**src/rtl/mem_rd_arb_pkg.sv**
```systemverilog
// Shared constants and types for the two-requester AXI4 read arbiter.
// Response checking is compiled in only when MEM_RD_ARB_RESP_CHK_EN is defined.
package mem_rd_arb_pkg;

    localparam logic [2:0] ARSIZE_4B    = 3'b010;
    localparam logic [1:0] ARBURST_INCR = 2'b01;
    localparam logic [1:0] RESP_OKAY    = 2'b00;
    localparam logic [1:0] RESP_SLVERR  = 2'b10;
    localparam logic [1:0] RESP_DECERR  = 2'b11;

    typedef enum logic {
        ST_IDLE = 1'b0,
        ST_ADDR = 1'b1
    } state_t;

    typedef enum logic {
        REQ_0 = 1'b0,
        REQ_1 = 1'b1
    } req_idx_t;

endpackage

```
**src/rtl/mem_rd_arb_grant.sv**
```systemverilog
// Fixed-priority grant (requester 0 first) with a starvation counter that
// hands one grant to requester 1 after STARVE_LIMIT consecutive losses.
module mem_rd_arb_grant #(
    parameter int STARVE_LIMIT = 8
) (
    input  logic clk,
    input  logic resetn,
    input  logic grant_en,
    input  logic req0_valid,
    input  logic req1_valid,
    output logic gnt0,
    output logic gnt1
);

    localparam logic [7:0] LIMIT = 8'(STARVE_LIMIT);

    logic [7:0] starve_cnt;

    always_comb begin
        gnt0 = 1'b0;
        gnt1 = 1'b0;
        if (grant_en) begin
            if (req0_valid && req1_valid) begin
                if (starve_cnt == LIMIT) gnt1 = 1'b1;
                else                     gnt0 = 1'b1;
            end else if (req0_valid) begin
                gnt0 = 1'b1;
            end else if (req1_valid) begin
                gnt1 = 1'b1;
            end
        end
    end

    // Counts only the grants that requester 1 actually lost.
    always_ff @(posedge clk) begin
        if (!resetn) begin
            starve_cnt <= 8'd0;
        end else if (gnt1) begin
            starve_cnt <= 8'd0;
        end else if (gnt0 && req1_valid && starve_cnt != 8'hFF) begin
            starve_cnt <= starve_cnt + 8'd1;
        end
    end

endmodule

```
**src/rtl/mem_rd_arb.sv**
```systemverilog
// Two-requester AXI4 read arbiter: one AR in flight per grant, R beats routed
// by rid[0]. Define MEM_RD_ARB_RESP_CHK_EN to enable error-response tracking.
module mem_rd_arb
    import mem_rd_arb_pkg::*;
#(
    parameter int MAX_OUTSTANDING = 4,
    parameter int STARVE_LIMIT    = 8
) (
    input  logic        mem_clk,
    input  logic        mem_resetn,
    input  logic        req0_valid,
    input  logic [31:0] req0_addr,
    input  logic [7:0]  req0_len,
    output logic        req0_ready,
    output logic        req0_rvalid,
    output logic [31:0] req0_rdata,
    output logic        req0_rlast,
    input  logic        req0_rready,
    input  logic        req1_valid,
    input  logic [31:0] req1_addr,
    input  logic [7:0]  req1_len,
    output logic        req1_ready,
    output logic        req1_rvalid,
    output logic [31:0] req1_rdata,
    output logic        req1_rlast,
    input  logic        req1_rready,
    output logic [7:0]  mem_arid,
    output logic [31:0] mem_araddr,
    output logic [7:0]  mem_arlen,
    output logic [2:0]  mem_arsize,
    output logic [1:0]  mem_arburst,
    output logic        mem_arlock,
    output logic        mem_arvalid,
    input  logic        mem_arready,
    input  logic [7:0]  mem_rid,
    input  logic [31:0] mem_rdata,
    input  logic [1:0]  mem_rresp,
    input  logic        mem_rlast,
    input  logic        mem_rvalid,
    output logic        mem_rready,
    output logic [1:0]  err_resp,
    output logic [7:0]  err_cnt
);

    localparam logic [3:0] MAX_OUT = 4'(MAX_OUTSTANDING);

    state_t      state, state_nxt;
    logic [3:0]  outstanding;
    logic [31:0] ar_addr;
    logic [7:0]  ar_len;
    req_idx_t    ar_idx;
    logic        grant_en, gnt0, gnt1, gnt_any;
    logic        ar_hs, r_hs, r_last_hs, stray, route1;

    // Handshakes: a transfer happens on the edge where valid and ready are both 1;
    // once raised, mem_arvalid and its fields hold until that edge.
    assign grant_en = mem_resetn && (state == ST_IDLE) && (outstanding < MAX_OUT);
    assign gnt_any  = gnt0 | gnt1;

    mem_rd_arb_grant #(.STARVE_LIMIT(STARVE_LIMIT)) u_grant (
        .clk        (mem_clk),
        .resetn     (mem_resetn),
        .grant_en   (grant_en),
        .req0_valid (req0_valid),
        .req1_valid (req1_valid),
        .gnt0       (gnt0),
        .gnt1       (gnt1)
    );

    assign req0_ready  = gnt0;
    assign req1_ready  = gnt1;

    assign mem_arvalid = (state == ST_ADDR);
    assign mem_araddr  = ar_addr;
    assign mem_arlen   = ar_len;
    assign mem_arid    = {7'b0, ar_idx};
    assign mem_arsize  = ARSIZE_4B;
    assign mem_arburst = ARBURST_INCR;
    assign mem_arlock  = 1'b0;
    assign ar_hs       = mem_arvalid & mem_arready;

    assign stray       = |mem_rid[7:1];
    assign route1      = mem_rid[0];
    assign req0_rvalid = mem_rvalid & ~stray & ~route1;
    assign req1_rvalid = mem_rvalid & ~stray & route1;
    assign req0_rdata  = mem_rdata;
    assign req1_rdata  = mem_rdata;
    assign req0_rlast  = mem_rlast;
    assign req1_rlast  = mem_rlast;
    // Stray IDs are always sunk so they cannot block the channel.
    assign mem_rready  = mem_resetn & (stray | (route1 ? req1_rready : req0_rready));
    assign r_hs        = mem_rvalid & mem_rready;
    assign r_last_hs   = r_hs & mem_rlast;

    always_comb begin
        state_nxt = state;
        case (state)
            ST_IDLE: if (gnt_any) state_nxt = ST_ADDR;
            ST_ADDR: if (ar_hs)   state_nxt = ST_IDLE;
            default: state_nxt = ST_IDLE;
        endcase
    end

    always_ff @(posedge mem_clk) begin
        if (!mem_resetn) state <= ST_IDLE;
        else             state <= state_nxt;
    end

    always_ff @(posedge mem_clk) begin
        if (!mem_resetn) begin
            ar_addr <= 32'd0;
            ar_len  <= 8'd0;
            ar_idx  <= REQ_0;
        end else if (gnt_any) begin
            ar_addr <= gnt1 ? req1_addr : req0_addr;
            ar_len  <= gnt1 ? req1_len  : req0_len;
            ar_idx  <= req_idx_t'(gnt1);
        end
    end

    // A last beat with nothing outstanding (e.g. left over from before reset) is ignored.
    always_ff @(posedge mem_clk) begin
        if (!mem_resetn) begin
            outstanding <= 4'd0;
        end else if (ar_hs && !r_last_hs) begin
            outstanding <= outstanding + 4'd1;
        end else if (r_last_hs && !ar_hs && outstanding != 4'd0) begin
            outstanding <= outstanding - 4'd1;
        end
    end

`ifdef MEM_RD_ARB_RESP_CHK_EN
    logic resp_err;
    assign resp_err = (mem_rresp == RESP_SLVERR) || (mem_rresp == RESP_DECERR);

    always_ff @(posedge mem_clk) begin
        if (!mem_resetn) begin
            err_resp <= 2'b00;
            err_cnt  <= 8'd0;
        end else if (r_hs && resp_err) begin
            err_resp[route1] <= 1'b1;
            if (err_cnt != 8'hFF) err_cnt <= err_cnt + 8'd1;
        end
    end
`else
    logic unused_rresp;
    assign unused_rresp = ^mem_rresp;
    assign err_resp     = 2'b00;
    assign err_cnt      = 8'd0;
`endif

endmodule

```
**config.mk**
```make
export PLATFORM = ihp-sg13g2
export DESIGN_NAME = mem_rd_arb
export DESIGN_NICKNAME = d
export VERILOG_FILES = /design/src/rtl/mem_rd_arb_pkg.sv /design/src/rtl/mem_rd_arb_grant.sv /design/src/rtl/mem_rd_arb.sv
export SDC_FILE = /design/constraint.sdc
export NUM_CORES = 1
export LEC_CHECK = 0
export ABC_AREA = 1
export BUFFER_PORTS_ARGS = -buffer_cell sg13g2_buf_2
export CAP_MARGIN = 5
export CORE_ASPECT_RATIO = 0.9
export CORE_MARGIN = 18
export CORE_UTILIZATION = 40
export CTS_CLUSTER_DIAMETER = 200
export DETAILED_ROUTE_END_ITERATION = 8
export HOLD_SLACK_MARGIN = 0.02
export PLACE_DENSITY_LB_ADDON = 0.08
export SYNTH_ARGS = -nofsm -noshare
export SYNTH_HDL_FRONTEND = slang
export SYNTH_SLANG_ARGS = --single-unit
export TNS_END_PERCENT = 1
```
**constraint.sdc**
```tcl
create_clock -name mem_clk -period 1.5 [get_ports mem_clk]
set_clock_uncertainty 0.05 [all_clocks]
set_input_delay 0.15 -clock mem_clk [delete_from_list [all_inputs] [get_ports mem_clk]]
set_output_delay 0.15 -clock mem_clk [all_outputs]
set_load 0.02 [all_outputs]
```
==> results_dict.tcl <==
set metrics [dict create \
    vdd_drop_max_uv 3080 \
    vias_per_cell 4.87 \
    cp_cell_sequence "nor2b_1 -> nand4_1 -> nand2_2 -> nand2_2 -> buf_4 -> buf_1 -> buf_1 -> o21ai_1 -> a21oi_1" \
    dp_cells 591 \
    htreeDepth 3 \
    synth_cell_types 25 \
    crit_type "flop to flop" \
    power.leakage_uw 0.471 \
    clock.fmax_mhz 744 \
    drtAntennaViolNets 0 \
    port_buffers 145 \
    cts-root-buf "buf_4" \
    synth_seq_area_share_pct 44.4 \
    synth_top_cell_by_area "dfrbpq_1" \
    core_area_um2 14500 \
    cts_tree "done" \
    fin_setup_tns_ns 0 \
    required_ns 1.57 \
    postCtsHoldBufs 0 \
    start_util_pct 41.0 \
    syn_area_um2 5960 \
    dieArea_um2 25000 \
    fp.dieW_um 165 \
    post-cts-setup-buffer-count 0 \
    min_period_ns 1.34 \
    cp-endpoint "mem_araddr[23]" \
    setup.worst_path.start_class "flop" \
    fp-row-count 30 \
    fin_area_um2 7460 \
    ys_ff_latch 54 \
    num_antenna_cells 0 \
    drc_errors 0 \
    grt_max_degree 9 \
    slew_headroom_pct 93.1 \
    nets 733 \
    crit_arrival_ns 1.41 \
    ff2ff_path_depth 9 \
    gp_congestion 0.573 \
    stdcell_count 602 \
    drt_pass1_iterations 4 \
    critPathMaxStageDelay_ns 0.20 \
    cts_buffers 9 \
    place_area_um2 7300 \
    power.density_nw_per_um2 463 \
    fin_crit_sh_pct 89.6 \
    clock-sinks 54 \
    synth.most_common_cell "buf_1" \
    taps 0 \
    outcome "completed" \
    worstMarginPinSlew_ns 0.173 \
    antenna_found_initial 0 \
    r2r_slack_ns 0.16 \
    syn_inst 441 \
    hold_viol 0 \
    slowest_stage "dfrbpq_1" \
    vias 2929 \
    yosysWarningCount 1 \
    timing.rr.end "mem_araddr[23]" \
    setup_viol 0 \
    die_h_um 152 \
    slew_violations 0 \
    synth.area.top_cells "dfrbpq_1 (44%), o21ai_1 (13%), buf_1 (12%)" \
    area_growth_pct 25.1 \
    r2r-start "u_grant.starve_cnt[3]" \
    routed_wl_um 13200 \
    syn_avg_cell_area_um2 13.5 \
    clk_latency_ns 0.23 \
    cts.path.max_buffers 2 \
    clk_pin_slew_ns 0.05 \
    cts_resized 0 \
    wl_per_cell_um 21.9 \
    ys.flop_type "dfrbpq_1" \
    track_usage_pct 7.03 \
    num_io_pins 267 \
    critPathLaunch "u_grant.starve_cnt[3]" \
    ys_top_cells_by_count "buf_1 (98), o21ai_1 (86), dfrbpq_1 (54)" \
    grt.overflow.total 0 \
    drive_gt1_share_pct 30.4 \
    max_cap_violations 0 \
    fanout_violations 0 \
    cp-end-kind "flop" \
    hpwl_um 11300 \
    cp_max_fo 8 \
    rsz0062_at_grt "no" \
    yosysTopAreaCellShare_pct 44.4 \
    drt_iter0_markers 94 \
    min_path_type "input port to flop" \
    grt_pass1_wl_um 20000 \
    grt_pass1_vias 3098 \
]
==> cells in the final DEF (no fill, tap or decap), drive strengths merged <==
master,n
buf,196
o21ai,86
tiehi,56
dfrbpq,54
a21oi,54
nand2b,44
nand2,23
tielo,21
inv,21
nor2,19
nor2b,12
nand3,7
xnor2,4
nor3,3
nand4,2
==> sequential cells by signal, indices dropped and copies added (netlist names) <==
name	count
mem_araddr	32
outstanding	4
u_grant.starve_cnt	8
ar_idx	1
mem_arvalid	1
mem_arlen	8
==> area by class of cell <==
cell class                      count  area (µm²)
Fill cell                         893        7070
Timing Repair Buffer              187        1680
Inverter                           19         114
Clock inverter                      2        10.9
Tie cell                           77         559
Clock buffer                        9         131
Multi-Input combinational cell    254        2320
Sequential cell                    54        2650
==> critical path: cells and delay by family, from the launching register on <==
family          cells  cell delay [ns]
simple gates        4             0.46
buf+inv             3             0.32
compound gates      2             0.22
flops               1             0.20
==> metal layers <==
| layer | up-vias | global-route usage, % | wire length [µm] |
|---|---|---|---|
| Metal1 | 1647 | - | - |
| Metal4 | 0 | 0.0710 | 59 |
| Metal5 | - | 0 | 0 |
| Metal3 | 27 | 11.5 | 5900 |
| Metal2 | 1255 | 17.0 | 7210 |
==> metrics by stage <==
stage	hold slack, ns	total power (µW)	worst slack [ns]	utilization [%]
final	0.0847	3450	0.157	51.3
after detailed placement	0.242	2960	0.0350	50.3
after floorplan	0.222	2750	0.422	-
after CTS	0.0729	3490	0.0429	51.2
after global placement	0.236	2950	0.0910	50.2
after global routing	0.0704	3640	0.00490	51.3
==> power by group <==
group | switching (µW) | internal, µW
Combinational | 419 | 303
Clock | 295 | 225
Sequential | 58.4 | 2150
Total | 773 | 2680
==> worst min path at each step <==
stage | startpoint | end | slack, ns | depth (start not counted)
finish | mem_arready | mem_arvalid | 0.08 | 3
global route | mem_arready | mem_arvalid | 0.07 | 3
CTS | mem_arready | mem_arvalid | 0.07 | 3
detailed placement | u_grant.starve_cnt[2] | u_grant.starve_cnt[2] | 0.24 | 2
global placement | ar_idx | ar_idx | 0.24 | 2
floorplan | ar_idx | ar_idx | 0.22 | 2
==> logic make-up after synthesis <==
| family | synth area share (%) |
|---|---|
| flops | 44.4 |
| other cells | 0.243 |
| buf+inv | 16.7 |
| xor+xnor | 0.974 |
| compound gates | 21.4 |
| simple gates | 16.3 |
Power figures use the tool's default switching activity.
